==> src/rtl/mem_arbiter_pkg.sv <==
// mem_arbiter_pkg: shared types and default sizes for the two-cache memory arbiter.
package mem_arbiter_pkg;

    localparam int TIMEOUT_DEF = 15;
    localparam int AW_DEF      = 16;
    localparam int DW_DEF      = 32;

    typedef enum logic {
        INSTR_LOAD,
        INSTR_STORE
    } INSTR_TYPE;

    typedef enum logic [2:0] {
        ARB_IDLE,
        ARB_LOAD,
        ARB_STORE,
        ARB_DONE,
        ARB_RELEASE
    } arb_state_t;

endpackage

==> src/rtl/mem_arbiter_if.sv <==
// mem_arbiter_if: cache-side and RAM-side signals of the arbiter; master is the arbiter, slave its environment.
interface mem_arbiter_if
    import mem_arbiter_pkg::*;
#(
    parameter int AW = AW_DEF,
    parameter int DW = DW_DEF
);
    logic          r0_load_req, r0_store_req, r0_done;
    logic [AW-1:0] r0_addr;
    logic [DW-1:0] r0_wdata, r0_rdata;
    logic          r1_load_req, r1_store_req, r1_done;
    logic [AW-1:0] r1_addr;
    logic [DW-1:0] r1_wdata, r1_rdata;
    logic [AW-1:0] mem_address;
    logic [DW-1:0] mem_wdata, mem_rdata;
    logic          mem_wren, mem_load_req;
    logic          mem_load_completed, mem_store_completed;
    logic          err;

    modport master (
        input  r0_load_req, r0_store_req, r0_addr, r0_wdata,
        input  r1_load_req, r1_store_req, r1_addr, r1_wdata,
        input  mem_rdata, mem_load_completed, mem_store_completed,
        output r0_rdata, r0_done, r1_rdata, r1_done,
        output mem_address, mem_wdata, mem_wren, mem_load_req, err
    );

    modport slave (
        output r0_load_req, r0_store_req, r0_addr, r0_wdata,
        output r1_load_req, r1_store_req, r1_addr, r1_wdata,
        output mem_rdata, mem_load_completed, mem_store_completed,
        input  r0_rdata, r0_done, r1_rdata, r1_done,
        input  mem_address, mem_wdata, mem_wren, mem_load_req, err
    );

endinterface

==> src/rtl/mem_arbiter_rr_arbiter2.sv <==
// rr_arbiter2: 2-way round-robin grant; last holds the previously granted port.
module rr_arbiter2
    import mem_arbiter_pkg::*;
(
    input  logic       clk,
    input  logic       rst_n,
    input  logic [1:0] req,
    input  logic       en,
    output logic       gnt
);
    logic last;

    always_comb gnt = (req == 2'b11) ? ~last : req[1];

    // last starts at 1 so port 0 wins the first tie after reset
    always_ff @(posedge clk) begin
        if (!rst_n)
            last <= 1'b1;
        else if (en && |req)
            last <= gnt;
    end

endmodule

==> src/rtl/mem_arbiter.sv <==
// mem_arbiter: serves load/store block requests from two caches onto one RAM port,
// round-robin between caches, with a completion timeout that sets a sticky err.
module mem_arbiter
    import mem_arbiter_pkg::*;
#(
    parameter int TIMEOUT = TIMEOUT_DEF,
    parameter int AW      = AW_DEF,
    parameter int DW      = DW_DEF
) (
    input logic           clk,
    input logic           rst_n,
    mem_arbiter_if.master bus
);
    localparam logic [2:0] IDLE    = ARB_IDLE;
    localparam logic [2:0] LOAD    = ARB_LOAD;
    localparam logic [2:0] STORE   = ARB_STORE;
    localparam logic [2:0] DONE    = ARB_DONE;
    localparam logic [2:0] RELEASE = ARB_RELEASE;
    localparam int         CW      = $clog2(TIMEOUT + 1);

    logic [2:0]    state;
    logic [CW-1:0] cnt;
    logic [1:0]    req;
    logic          sel, gnt, store_sel, cmpl;
    logic [AW-1:0] addr_sel;
    logic [DW-1:0] wdata_sel;

    always_comb begin
        req       = {bus.r1_load_req | bus.r1_store_req, bus.r0_load_req | bus.r0_store_req};
        addr_sel  = gnt ? bus.r1_addr : bus.r0_addr;
        wdata_sel = gnt ? bus.r1_wdata : bus.r0_wdata;
        store_sel = gnt ? bus.r1_store_req : bus.r0_store_req;
        cmpl      = (state == LOAD) ? bus.mem_load_completed : bus.mem_store_completed;
    end

    rr_arbiter2 u_rr (
        .clk   (clk),
        .rst_n (rst_n),
        .req   (req),
        .en    (state == IDLE),
        .gnt   (gnt)
    );

    always_ff @(posedge clk) begin
        if (!rst_n) begin
            state            <= IDLE;
            cnt              <= '0;
            sel              <= 1'b0;
            bus.mem_address  <= '0;
            bus.mem_wdata    <= '0;
            bus.mem_wren     <= 1'b0;
            bus.mem_load_req <= 1'b0;
            bus.r0_rdata     <= '0;
            bus.r1_rdata     <= '0;
            bus.r0_done      <= 1'b0;
            bus.r1_done      <= 1'b0;
            bus.err          <= 1'b0;
        end else begin
            case (state)
                IDLE: if (|req) begin
                    // a dual load+store request is a writeback, so it goes out as a store
                    sel              <= gnt;
                    bus.mem_address  <= addr_sel;
                    bus.mem_wdata    <= wdata_sel;
                    bus.mem_wren     <= store_sel;
                    bus.mem_load_req <= ~store_sel;
                    cnt              <= '0;
                    state            <= store_sel ? STORE : LOAD;
                end
                LOAD, STORE: if (cmpl) begin
                    bus.mem_wren     <= 1'b0;
                    bus.mem_load_req <= 1'b0;
                    if (state == LOAD && !sel) bus.r0_rdata <= bus.mem_rdata;
                    if (state == LOAD && sel) bus.r1_rdata <= bus.mem_rdata;
                    bus.r0_done      <= ~sel;
                    bus.r1_done      <= sel;
                    state            <= DONE;
                end else if (cnt == CW'(TIMEOUT - 1)) begin
                    bus.mem_wren     <= 1'b0;
                    bus.mem_load_req <= 1'b0;
                    bus.err          <= 1'b1;
                    state            <= IDLE;
                end else begin
                    cnt <= cnt + 1'b1;
                end
                DONE: begin
                    bus.r0_done <= 1'b0;
                    bus.r1_done <= 1'b0;
                    state       <= RELEASE;
                end
                RELEASE: if (!bus.mem_load_completed && !bus.mem_store_completed) state <= IDLE;
                default: state <= IDLE;
            endcase
        end
    end

endmodule
==> src/flat_wrapper.sv <==
// flat-port wrapper written by rule: the top's interface ports become plain ports
module mem_arbiter_flat import mem_arbiter_pkg::*;
#(
    parameter int TIMEOUT = TIMEOUT_DEF,
    parameter int AW      = AW_DEF,
    parameter int DW      = DW_DEF
)
  (clk, rst_n, bus_r0_load_req, bus_r0_store_req, bus_r0_addr, bus_r0_wdata, bus_r1_load_req, bus_r1_store_req, bus_r1_addr, bus_r1_wdata, bus_mem_rdata, bus_mem_load_completed, bus_mem_store_completed, bus_r0_rdata, bus_r0_done, bus_r1_rdata, bus_r1_done, bus_mem_address, bus_mem_wdata, bus_mem_wren, bus_mem_load_req, bus_err);
  mem_arbiter_if #(.AW(AW), .DW(DW)) bus_i ();
  input logic clk;
  input logic rst_n;
  input wire logic [$bits(bus_i.r0_load_req)-1:0] bus_r0_load_req;
  input wire logic [$bits(bus_i.r0_store_req)-1:0] bus_r0_store_req;
  input wire logic [$bits(bus_i.r0_addr)-1:0] bus_r0_addr;
  input wire logic [$bits(bus_i.r0_wdata)-1:0] bus_r0_wdata;
  input wire logic [$bits(bus_i.r1_load_req)-1:0] bus_r1_load_req;
  input wire logic [$bits(bus_i.r1_store_req)-1:0] bus_r1_store_req;
  input wire logic [$bits(bus_i.r1_addr)-1:0] bus_r1_addr;
  input wire logic [$bits(bus_i.r1_wdata)-1:0] bus_r1_wdata;
  input wire logic [$bits(bus_i.mem_rdata)-1:0] bus_mem_rdata;
  input wire logic [$bits(bus_i.mem_load_completed)-1:0] bus_mem_load_completed;
  input wire logic [$bits(bus_i.mem_store_completed)-1:0] bus_mem_store_completed;
  output wire logic [$bits(bus_i.r0_rdata)-1:0] bus_r0_rdata;
  output wire logic [$bits(bus_i.r0_done)-1:0] bus_r0_done;
  output wire logic [$bits(bus_i.r1_rdata)-1:0] bus_r1_rdata;
  output wire logic [$bits(bus_i.r1_done)-1:0] bus_r1_done;
  output wire logic [$bits(bus_i.mem_address)-1:0] bus_mem_address;
  output wire logic [$bits(bus_i.mem_wdata)-1:0] bus_mem_wdata;
  output wire logic [$bits(bus_i.mem_wren)-1:0] bus_mem_wren;
  output wire logic [$bits(bus_i.mem_load_req)-1:0] bus_mem_load_req;
  output wire logic [$bits(bus_i.err)-1:0] bus_err;
  assign bus_i.r0_load_req = bus_r0_load_req;
  assign bus_i.r0_store_req = bus_r0_store_req;
  assign bus_i.r0_addr = bus_r0_addr;
  assign bus_i.r0_wdata = bus_r0_wdata;
  assign bus_i.r1_load_req = bus_r1_load_req;
  assign bus_i.r1_store_req = bus_r1_store_req;
  assign bus_i.r1_addr = bus_r1_addr;
  assign bus_i.r1_wdata = bus_r1_wdata;
  assign bus_i.mem_rdata = bus_mem_rdata;
  assign bus_i.mem_load_completed = bus_mem_load_completed;
  assign bus_i.mem_store_completed = bus_mem_store_completed;
  assign bus_r0_rdata = bus_i.r0_rdata;
  assign bus_r0_done = bus_i.r0_done;
  assign bus_r1_rdata = bus_i.r1_rdata;
  assign bus_r1_done = bus_i.r1_done;
  assign bus_mem_address = bus_i.mem_address;
  assign bus_mem_wdata = bus_i.mem_wdata;
  assign bus_mem_wren = bus_i.mem_wren;
  assign bus_mem_load_req = bus_i.mem_load_req;
  assign bus_err = bus_i.err;
  mem_arbiter #(.TIMEOUT(TIMEOUT), .AW(AW), .DW(DW)) u_core (.clk(clk), .rst_n(rst_n), .bus(bus_i));
endmodule
==> config.mk <==
export PLATFORM = ihp-sg13g2
export DESIGN_NAME = mem_arbiter_flat
export DESIGN_NICKNAME = d
export VERILOG_FILES = /design/src/rtl/mem_arbiter_pkg.sv /design/src/rtl/mem_arbiter_if.sv /design/src/rtl/mem_arbiter_rr_arbiter2.sv /design/src/rtl/mem_arbiter.sv /design/src/flat_wrapper.sv
export SDC_FILE = /design/constraint.sdc
export NUM_CORES = 1
export LEC_CHECK = 0
export ABC_CLOCK_PERIOD_IN_PS = 1450
export BUFFER_PORTS_ARGS = -buffer_cell sg13g2_buf_2
export CORE_ASPECT_RATIO = 2
export CORE_MARGIN = 18
export CORE_UTILIZATION = 51
export CTS_CLUSTER_DIAMETER = 40
export DETAILED_ROUTE_END_ITERATION = 16
export PLACE_DENSITY = 0.94
export SLEW_MARGIN = 10
export SYNTH_ARGS = -nofsm -noshare
export SYNTH_HDL_FRONTEND = slang
export SYNTH_SLANG_ARGS = --single-unit
==> constraint.sdc <==
create_clock -name clk -period 1.45 [get_ports clk]
set_input_delay 0.0725 -clock clk [delete_from_list [all_inputs] [get_ports clk]]
set_output_delay 0.0725 -clock clk [all_outputs]
set_load 0.02 [all_outputs]
## Word level (Yosys, flattened, before mapping)

Index checks and enable logic that the tools add are counted.

- Output and inout port bits: 117
- Flip-flop bits (word level): 126
- Bits of input ports: 136

- Mux-type cells: 25
- Reductions and logical operators: 20
- Bitwise logic cells: 6
- Add/subtract/negate cells: 1
- Eq/ne operators: 12

Operators with widths:

| cell | count |
|---|---|
| $mux 32 | 1 |
| $mux 16 | 1 |
| $reduce_and 3->1 | 5 |
| $mux 3 | 4 |
| $mux 4 | 3 |
| $pmux 3 s4 | 1 |
| $mux 1 | 9 |
| $pmux 1 s2 | 4 |
| $pmux 4 s2 | 1 |
| $eq 3x2->1 const B | 2 |
| $ne 2x1->1 const B | 3 |
| $add 4x1->4 const B | 1 |
| $eq 4x4->1 const B | 1 |
| $logic_and 1x1->1 | 4 |
| $ne 2x2->1 const B | 2 |
| $not 1->1 | 4 |
| $reduce_and 2->1 | 2 |
| $reduce_and 4->1 | 1 |
| $reduce_bool 2->1 | 2 |
| $reduce_or 2->1 | 2 |
| $eq 3x1->1 const B | 1 |
| $eq 3x3->1 const B | 1 |
| $logic_not 1->1 | 3 |
| $logic_not 3->1 | 1 |
| other kinds (4) | 5 |

## Logic depth before layout (Yosys ltp)

Gate-level depths: netlist (run 1).

- Depth after elaboration: 7
- Mapped depth: 8
- Gate-level depth less buffers: 5

## Modules after synthesis

Synthesis (run 1) repeated with hierarchy kept, for this count alone.

- Cell total of the unflattened synthesis: 706
- Area, all modules: 11321.7 um^2

Modules (own cells, without submodules):

| module | cells an instance | instances | area each (um^2) |
|---|---|---|---|
| mem_arbiter | 699 | 1 | 11220.1 |
| rr_arbiter2 | 7 | 1 | 101.6 |

## Worst setup path after synthesis (run 1)

Ideal clock, no wire load.

- Path kind: reg-to-reg
- From: reg u_core.state[0]
- To: reg u_core.bus.r1_rdata[25] (netlist name)
- Stages on the path, launching flop included: 7
- Required time: 1333 ps
- Data arrival time: 889 ps
- Period minus slack after synthesis: 1006 ps
- Slack: 444 ps
- Cell sequence: dfrbpq_1 -> nor2b_2 -> nand4_1 -> buf_4 -> buf_8 -> mux2_1 -> and2_1

- Word-level cells in the longest chain between the ends: 3
- Elaborated cells between the ends (all ways): 6
- Those cells by class: eq/ne: 2; mux: 1; reduce/logical: 3

Ends and longest elaborated chain:

| item | RTL line | RTL |
|---|---|---|
| from (decl) | mem_arbiter.sv:21 | `logic [2:0] state;` |
| from (signal assigned) | mem_arbiter.sv:68 | `state <= store_sel ? STORE : LOAD;` |
| $eq 3x2->1 or $eq 3x1->1 (tied branches) | mem_arbiter.sv:59, mem_arbiter.sv:33, mem_arbiter.sv:74 |  |
| $reduce_or 2->1 (tied with other cells) | mem_arbiter.sv:59 | `case (state)` |
| $reduce_and 3->1 (no line) (*) | -- |  |

Mark *: on every way between the ends. The rest lies on a longest branch, timed or not.
A chain may end at the register's enable or synchronous reset.

## Worst setup path in the final report (run 1)

- From: reg u_core.u_rr.last
- To: reg u_core.bus.mem_wdata[4] (netlist name)

- Word-level cells in the longest chain between the ends: 3

Ends and longest elaborated chain:

| item | RTL line | RTL |
|---|---|---|
| from (decl) | mem_arbiter_rr_arbiter2.sv:11 | `logic last;` |
| from (signal assigned) | mem_arbiter_rr_arbiter2.sv:20 | `last <= gnt;` |
| $not 1->1 | mem_arbiter_rr_arbiter2.sv:13 | `always_comb gnt = (req == 2'b11) ? ~last : req[1];` |
| $mux 1 | mem_arbiter_rr_arbiter2.sv:13 |  |
| $mux 32 | mem_arbiter.sv:31 | `wdata_sel = gnt ? bus.r1_wdata : bus.r0_wdata;` |

No other way between the ends.

==> impl_results.md, run 1 <==
* Mapped Area at around 12000 um^2
* Core area at 22000 um^2
* First-pass GRT wire length at 50800 um
* Yosys warning count at 1
* Violated checks: fanout limit
* Max-cap viol count at 0
* Grt ovf at 0
* Worst reg2reg setup slack at 0.009 ns
* Max Root-Sink Buffers at 3
* Metal3 Track Usage GR at between 10% and 20%
* Detailed-route via count at 6800
* Starting Density at 52.4%
* Unique masters post-synth at 29
* CP Data Arrival Time at 1.69 ns
* Final Cycle Share at 99.4%
* Die Y at between 200 and 250 um
* Final total power at approximately 0.015 W
* Mapped Cells at 623
* Rel. slew slack at a little under nine tenths
* Max stage delay on crit path at approximately 0.39 ns
* Critical path type: register to register
* Syn_area_per_cell at 18.5 um^2
* Sequential area share after synthesis at approximately 54%
* Nature of the critical path endpoint: register
* Filler Cells Inserted at just over 700
* TritonRoute pass-1 iters at 5
* Largest net degree at the start of global routing at 17
* CP Launch Type: register
* CTS Buf Count at 49
* VDD IR max at roughly 17 mV
* Yosys reg bits at 126
* # diodes at 0
* Most frequent cells in the layout: buf_2 (267), dfrbpq_1 (126), tiehi (126)
* CP Capture Point: u_core.bus.mem_wdata[4]
* I/O Pins at approximately 250
* CTS Sinks at around 130
* Layout cell share with drive strength beyond 1 at 28.5%
* Via density at just under 6
* Initial antenna violation count at 0
* R2r worst-path depth at 8
* Tap Cells at 0
* Placed inst area at ~15000 um^2
* Clk slew on worst S/H paths at 0.02 ns
* Leakage at 477 nW
* Max-fanout violation count at 1
* Worst hold path type: primary input to register
* Final nets at between 1000 and 1500
* Final GP Congestion at approximately 0.6
* Die footprint at 35300 um^2
* Detail Route Antenna Nets at 0
* Metal2 Use GR at 34.4%
* Gr busiest metal: Metal2
* Clk_skew at approximately 0.0076 ns
* Vias in the first global route at roughly 6600
* Worst-Skew Late Latency at about 0.36 ns
* Most common cell after layout, fill and taps aside: buf_2
* CTS tree: done
* Worst-margin pin slew at between 0.3 and 0.4 ns
* Worst reg2reg startpoint: u_core.u_rr.last
* Root buf cell: buf_8
* Max-slew violations at 0
* FP Rows at 55
* CP Cell Sequence: o21ai_1, o21ai_1, buf_8, buf_1, mux2_1, dlygate4sd3_1, o21ai_1, nor2_1
* Critical path peak fanout at 7
* Layout area overhead at 50.7%
* Final setup fails at 0
* Routed len/inst at about 31 um
* Pwr Density at approximately 840 nW/um^2
* DRT iter0 DRCs at between 700 and 800
* CP dominant cell by count: o21ai_1
* Crit path time final at about 1.4 ns
* Die W at roughly 140 um
* PortBufs at ~250
* Post-Route WL at 36100 um
* CTS H-Tree Depth at 5
* Outcome: finished with violations
* CP startpoint: u_core.u_rr.last
* F_max at slightly below 700 MHz
* Crit-path slowest cell: dlygate4sd3_1
* GRT Total Usage at about an eighth
* Metal4 usage at less than 1%
* Post-DP HPWL at between 20000 and 25000 um
* CP required at ~1.7 ns
* Final Util at between 70% and 80%
* Reg2Reg Capture Point: u_core.bus.mem_wdata[4]
* Number of remaining DRC errors at 0
* Design Area, Final at 17300 um^2
* Final Hold Fails at 0
flip-flops by register name, indices dropped and copies added, names as in the netlist:
name                     cells
u_core.bus.mem_wdata        32
u_core.bus.r0_rdata         32
u_core.bus.r1_rdata         32
u_core.bus.mem_address      16
u_core.cnt                   4
u_core.state                 3
u_core.bus.err               1
u_core.bus.mem_load_req      1
u_core.bus.mem_wren          1
u_core.bus.r0_done           1
u_core.bus.r1_done           1
u_core.sel                   1
u_core.u_rr.last             1
worst min path at each step:
stage	start	end	slack, ns	cells past startpoint
5_1_grt	bus_r1_wdata[15]	u_core.bus.mem_wdata[15]	0.002	4
6_report	bus_r0_wdata[25]	u_core.bus.mem_wdata[25]	0.02	4
3_5_place_dp	bus_mem_rdata[3]	u_core.bus.r0_rdata[3]	0.25	3
4_1_cts	bus_r0_wdata[14]	u_core.bus.mem_wdata[14]	0.0004	4
2_1_floorplan	bus_mem_rdata[0]	u_core.bus.r0_rdata[0]	0.18	2
3_3_place_gp	bus_mem_rdata[27]	u_core.bus.r0_rdata[27]	0.25	3
power breakdown:
group          internal (W)  switching, W  total (W)
sequential          0.00568      0.000306    0.00599
clock               0.00327       0.00135    0.00462
combinational       0.00175       0.00218    0.00393
cell usage after synthesis (all sizes together):
cell type  number  share of area [%]
o21ai          58                4.6
nand2b         84                6.6
buf            48                5.6
nand2          45                2.8
and2           35                2.8
or2             3               0.24
nand4           1              0.095
a21o            1               0.11
a221oi          4               0.50
nor2b           4               0.38
dfrbpq        126                 54
nand3b          6               0.66
tiehi           1              0.063
nand3           5               0.39
a21oi          48                3.8
nor2           57                3.6
or4             2               0.25
inv             6               0.30
mux2           81                 13
nor3            4               0.38
a22oi           2               0.19
nor4            2               0.28
logic make-up (layout without fill, tap and decap cells):
kind of cell / Yosys count / count (layout) / synth area share, %
AOI/OAI and AO/OA: 113 / 113 / 9.16
other: 1 / 126 / 0.0631
buffers and inverters: 54 / 455 / 5.90
DFF: 126 / 126 / 53.6
muxes: 81 / 81 / 12.8
and+or+nand+nor: 248 / 248 / 18.5
worst max-delay path: cells and delay by family (launching register included):
kind,cells,cell delay [ns]
and+or+nand+nor,1,0.06
buffers and inverters,3,0.61
AOI/OAI and AO/OA,3,0.27
muxes,1,0.16
DFF,1,0.21
metal layers:
| metal | wire length, um | vias to the layer above |
|---|---|---|
| Metal1 | - | 3110 |
| Metal5 | 12 | - |
| Metal4 | 3030 | 6 |
| Metal3 | 15200 | 439 |
| Metal2 | 17900 | 3245 |
metrics by stage:
stage | hold slack, ns | cells | setup TNS, ns | setup WS (ns)
3_3_place_gp | 0.252 | 1027 | 0 | 0.170
3_5_place_dp | 0.254 | 1027 | 0 | 0.144
2_1_floorplan | 0.176 | 748 | 0 | 0.444
4_1_cts | 0.000410 | 1141 | 0 | 0.0169
5_1_grt | 0.00209 | 1149 | -0.105 | -0.0572
6_report | 0.0192 | 1149 | 0 | 0.00878
repair_timing:
item	4_1_cts	5_1_grt
setup buffers	0	5
resized for setup	0	1
endpoints found under the setup margin	0	1
endpoints found under the hold margin	74	2
hold buffers	63	3
final cells by class:
| class | count | area, um^2 | share of cell area, % |
|---|---|---|---|
| clock inverter | 2 | 10.9 | 0.0628 |
| sequential | 126 | 6170 | 35.6 |
| tie | 126 | 914 | 5.27 |
| clock buffer | 49 | 1500 | 8.67 |
| timing repair buffer | 398 | 4060 | 23.4 |
| inverter | 6 | 34.5 | 0.199 |
| multi-input combinational | 442 | 4650 | 26.8 |
(Power assumes the default switching activity.)
==> run 2: changes to the inputs <==
--- a/config.mk
+++ b/config.mk
@@ -5,11 +5,12 @@
 export SDC_FILE = /design/constraint.sdc
 export NUM_CORES = 1
 export LEC_CHECK = 0
-export ABC_CLOCK_PERIOD_IN_PS = 1450
+export ABC_CLOCK_PERIOD_IN_PS = 1400
 export BUFFER_PORTS_ARGS = -buffer_cell sg13g2_buf_2
+export CELL_PAD_IN_SITES_DETAIL_PLACEMENT = 1
+export CELL_PAD_IN_SITES_GLOBAL_PLACEMENT = 2
 export CORE_ASPECT_RATIO = 2
-export CORE_MARGIN = 18
-export CORE_UTILIZATION = 51
+export CORE_UTILIZATION = 33
 export CTS_CLUSTER_DIAMETER = 40
 export DETAILED_ROUTE_END_ITERATION = 16
 export PLACE_DENSITY = 0.94
==> constraint.sdc (replaced) <==
create_clock -name clk -period 1.4 [get_ports clk]
set_input_delay 0.07 -clock clk [delete_from_list [all_inputs] [get_ports clk]]
set_output_delay 0.07 -clock clk [all_outputs]
set_load 0.02 [all_outputs]
==> run 2 against run 1 <==
Against the previous run:
- the flow still finishes with violations (fanout limit)
- wire length fell by 6.8%
- sequential power rose by 3%
- worst hold slack barely moved
- highest routed layer is now Metal4
- register-to-register slack improved by 0.02 ns
- cell area rose by 1.4%
- power rose by 2.1%
- critical path type is now primary input to register
- clock skew fell by 0.0022 ns
- critical endpoint is now u_core.bus.mem_wdata[13]
- utilization fell by 28 points
- sequential share of layout area fell by 0.48 points
- non-clock buffer count rose by 19
- via count fell by 11%
==> impl_results.md, run 2 (synthesized netlist as in run 1, its figures left out) <==
* CTS tree: done
* WL Metal2 at 17900 um (+0.21%)
* FP Rows at 69 (+25%)
* Crit path time final at 1.37 ns
* CTS Buf Count at 49 (unchanged)
* Most frequent cells in the layout: buf_2 (266), tiehi (126), dfrbpq_1 (125)
* Die Y at 299 um (+20%)
* F_max at 728 MHz
* Pwr Density at 844 nW/um^2 (+0.68%)
* Largest net degree at the start of global routing at 17 (unchanged)
* Worst hold slack at 0.0192 ns (+0.0000297 ns)
* Post-DP HPWL at 22900 um (+3.9%)
* Starting Density at 33.6% (-19 points)
* Clk_skew at 0.00539 ns (-0.00219 ns)
* GRT Total Usage at 9.15% (-4.0 points)
* Root buf cell: buf_8
* TritonRoute pass-1 iters at 4 (-1)
* Die footprint at 50000 um^2 (+41%)
* VDD IR max at 7.31 mV (-58%)
* Top flop regs: u_core.bus.mem_wdata (32), u_core.bus.r0_rdata (32), u_core.bus.r1_rdata (32)
* Die W at 167 um (+17%)
* Max-cap viol count at 0 (unchanged)
* CP Launch Type: primary input
* Max stage delay on crit path at 0.39 ns (about the same)
* Comb pwr share at 26.2% (-0.8 points)
* PortBufs at 252 (unchanged)
* Hold Startpoint: bus_r0_addr[15]
* Final nets at 1304 (+1.5%)
* Int Pwr at 0.0110 W (+3.2%)
* Detail Route Antenna Nets at 0 (unchanged)
* DRT iter0 DRCs at 275 (-61%)
* Clk pwr share at 32.3% (+0.5 points)
* Number of remaining DRC errors at 0 (unchanged)
* CP Cell Sequence: dlygate4sd3_1, buf_2, o21ai_1, o21ai_1, buf_8, buf_2, mux2_1, dlygate4sd3_1, o21ai_1, nor2_1
* Post-Layout Cell Count at 1168 (+1.7%)
* Worst-Skew Late Latency at 0.37 ns (about the same)
* Wire length on Metal3 at 14900 um (-1.7%)
* Top sig layer: Metal4
* Crit-path slowest cell: dlygate4sd3_1
* Critical path type: primary input to register
* Leakage at 1070 nW (+120%)
* Max Root-Sink Buffers at 3 (unchanged)
* Switching share of power at 25.6% (-0.79 points)
* Seq pwr share at 41.5% (+0.3 points)
* CP Data Arrival Time at 1.62 ns (-0.07 ns)
* Clk slew on worst S/H paths at 0.03 ns (about the same)
* CTS H-Tree Depth at 5 (unchanged)
* Detailed-route via count at 6032 (-11%)
* Net switching power at 0.00380 W (-0.96%)
* Post-Route WL at 33600 um (-6.8%)
* Layout cell share with drive strength beyond 1 at 27.8% (-0.72 points)
* RSZ-0062 raised after global routing: true
* Filler Cells Inserted at 2308 (+230%)
* Core area at 34300 um^2 (+56%)
* Worst-margin pin slew at 0.312 ns (-0.0482 ns)
* # diodes at 0 (unchanged)
* Most common cell after layout, fill and taps aside: buf_2
* Final Hold Fails at 0 (unchanged)
* Worst reg2reg startpoint: u_core.u_rr.last
* Layout area overhead at 52.8%
* Final GP Congestion at 0.566 (-7.6%)
* Buf/Inv on CP at 5 (+2)
* Max-slew violations at 0 (unchanged)
* Tap Cells at 0 (unchanged)
* Max-fanout violation count at 1 (unchanged)
* Final setup fails at 0 (unchanged)
* CTS Sinks at 126 (unchanged)
* Outcome: finished with violations
* Initial antenna violation count at 0 (unchanged)
* Routed len/inst at 28.8 um (-8.3%)
* Worst hold path type: primary input to register
* Final Cycle Share at 98.2%
* Grt ovf at 0 (unchanged)
* Via density at 5.16 (-13%)
* Rel. slew slack at 87.6% (+1.9 points)
* Top cell family by delay on the critical path: buffers and inverters
* CP dominant cell by count: o21ai_1
* I/O Pins at 253 (unchanged)
* Vias in the first global route at 6703 (+2.1%)
* Total placed cells including tap cells at 1031 (+0.39%)
* CP required at 1.64 ns (-0.05 ns)
* CP startpoint: bus_r0_store_req
* Routed wl Metal4 at 815 um (-73%)
* Nature of the critical path endpoint: register
* Critical path peak fanout at 5 (-2)
* Final total power at 0.0148 W (+2.1%)
* First-pass GRT wire length at 50800 um (about the same)
* Violated checks: fanout limit
[run 2: cell count changes in the layout (fill, tap and decap cells not counted)]
cell,change
dfrbpq_2,+1
buf_2,-1
buf_4,-1
dfrbpq_1,-1
buf_8,-2
buf_1,+7
dlygate4sd3_1,+16
[run 2: through the flow]
stage	setup WS (ns)	TNS, ns	cell area [um^2]	utilization, %
after floorplan	0.394	0	12400	-
after global placement	0.127	0	14700	42.8
after detailed placement	0.0790	0	14700	42.8
after CTS	0.0278	0	17500	51.1
after global routing	-0.0434	-0.0720	17600	51.3
final	0.0255	0	17600	51.3
[run 2: layout make-up]
class	instances	area, um^2	area share, %
flip-flops and latches	126	6170	35.1
multi-input cells	442	4650	26.4
repair buffers	417	4300	24.4
clock buffers	49	1500	8.55
tie cells	126	914	5.20
inverters	6	34.5	0.196
clock inverters	2	10.9	0.0619
[run 2: per-layer routing]
metal   global-route usage (%)  up-vias
Metal2                    23.8     2790
Metal3                    13.8       84
Metal1                       -     3158
Metal4                   0.192        0
Metal5                       0        -
[run 2: final timing paths]
| kind | endpoint | slack (ns) | cells past startpoint |
|---|---|---|---|
| setup / recovery | u_core.bus.mem_wdata[13] | 0.03 | 10 |
| setup reg to reg | u_core.bus.mem_wdata[13] | 0.03 | 8 |
| hold / removal | u_core.bus.mem_address[15] | 0.02 | 4 |
| hold reg to reg | u_core.bus.mem_wren | 0.29 | 2 |
[run 2: power groups by stage]
stage	registers, W	logic, W	clock network (W)
after floorplan	0.00649	0.00220	0
after global placement	0.00616	0.00350	0
after detailed placement	0.00619	0.00359	0
after CTS	0.00615	0.00377	0.00486
after global routing	0.00622	0.00425	0.00506
final	0.00615	0.00389	0.00480
[run 2: worst register-to-register path, stage by stage, from the launching register on]
cell and delay [ns]:
dfrbpq_2 0.19, o21ai_1 0.05, o21ai_1 0.07, buf_8 0.11
buf_2 0.10, mux2_1 0.17, dlygate4sd3_1 0.39, o21ai_1 0.11
nor2_1 0.06
[run 2: repair_timing]
action / 4_1_cts / 5_1_grt
gates resized for setup: 0 / 6
setup buffers: 0 / 4
hold buffers: 81 / 1
endpoints found under the hold margin: 92 / 1
endpoints found under the setup margin: 0 / 20
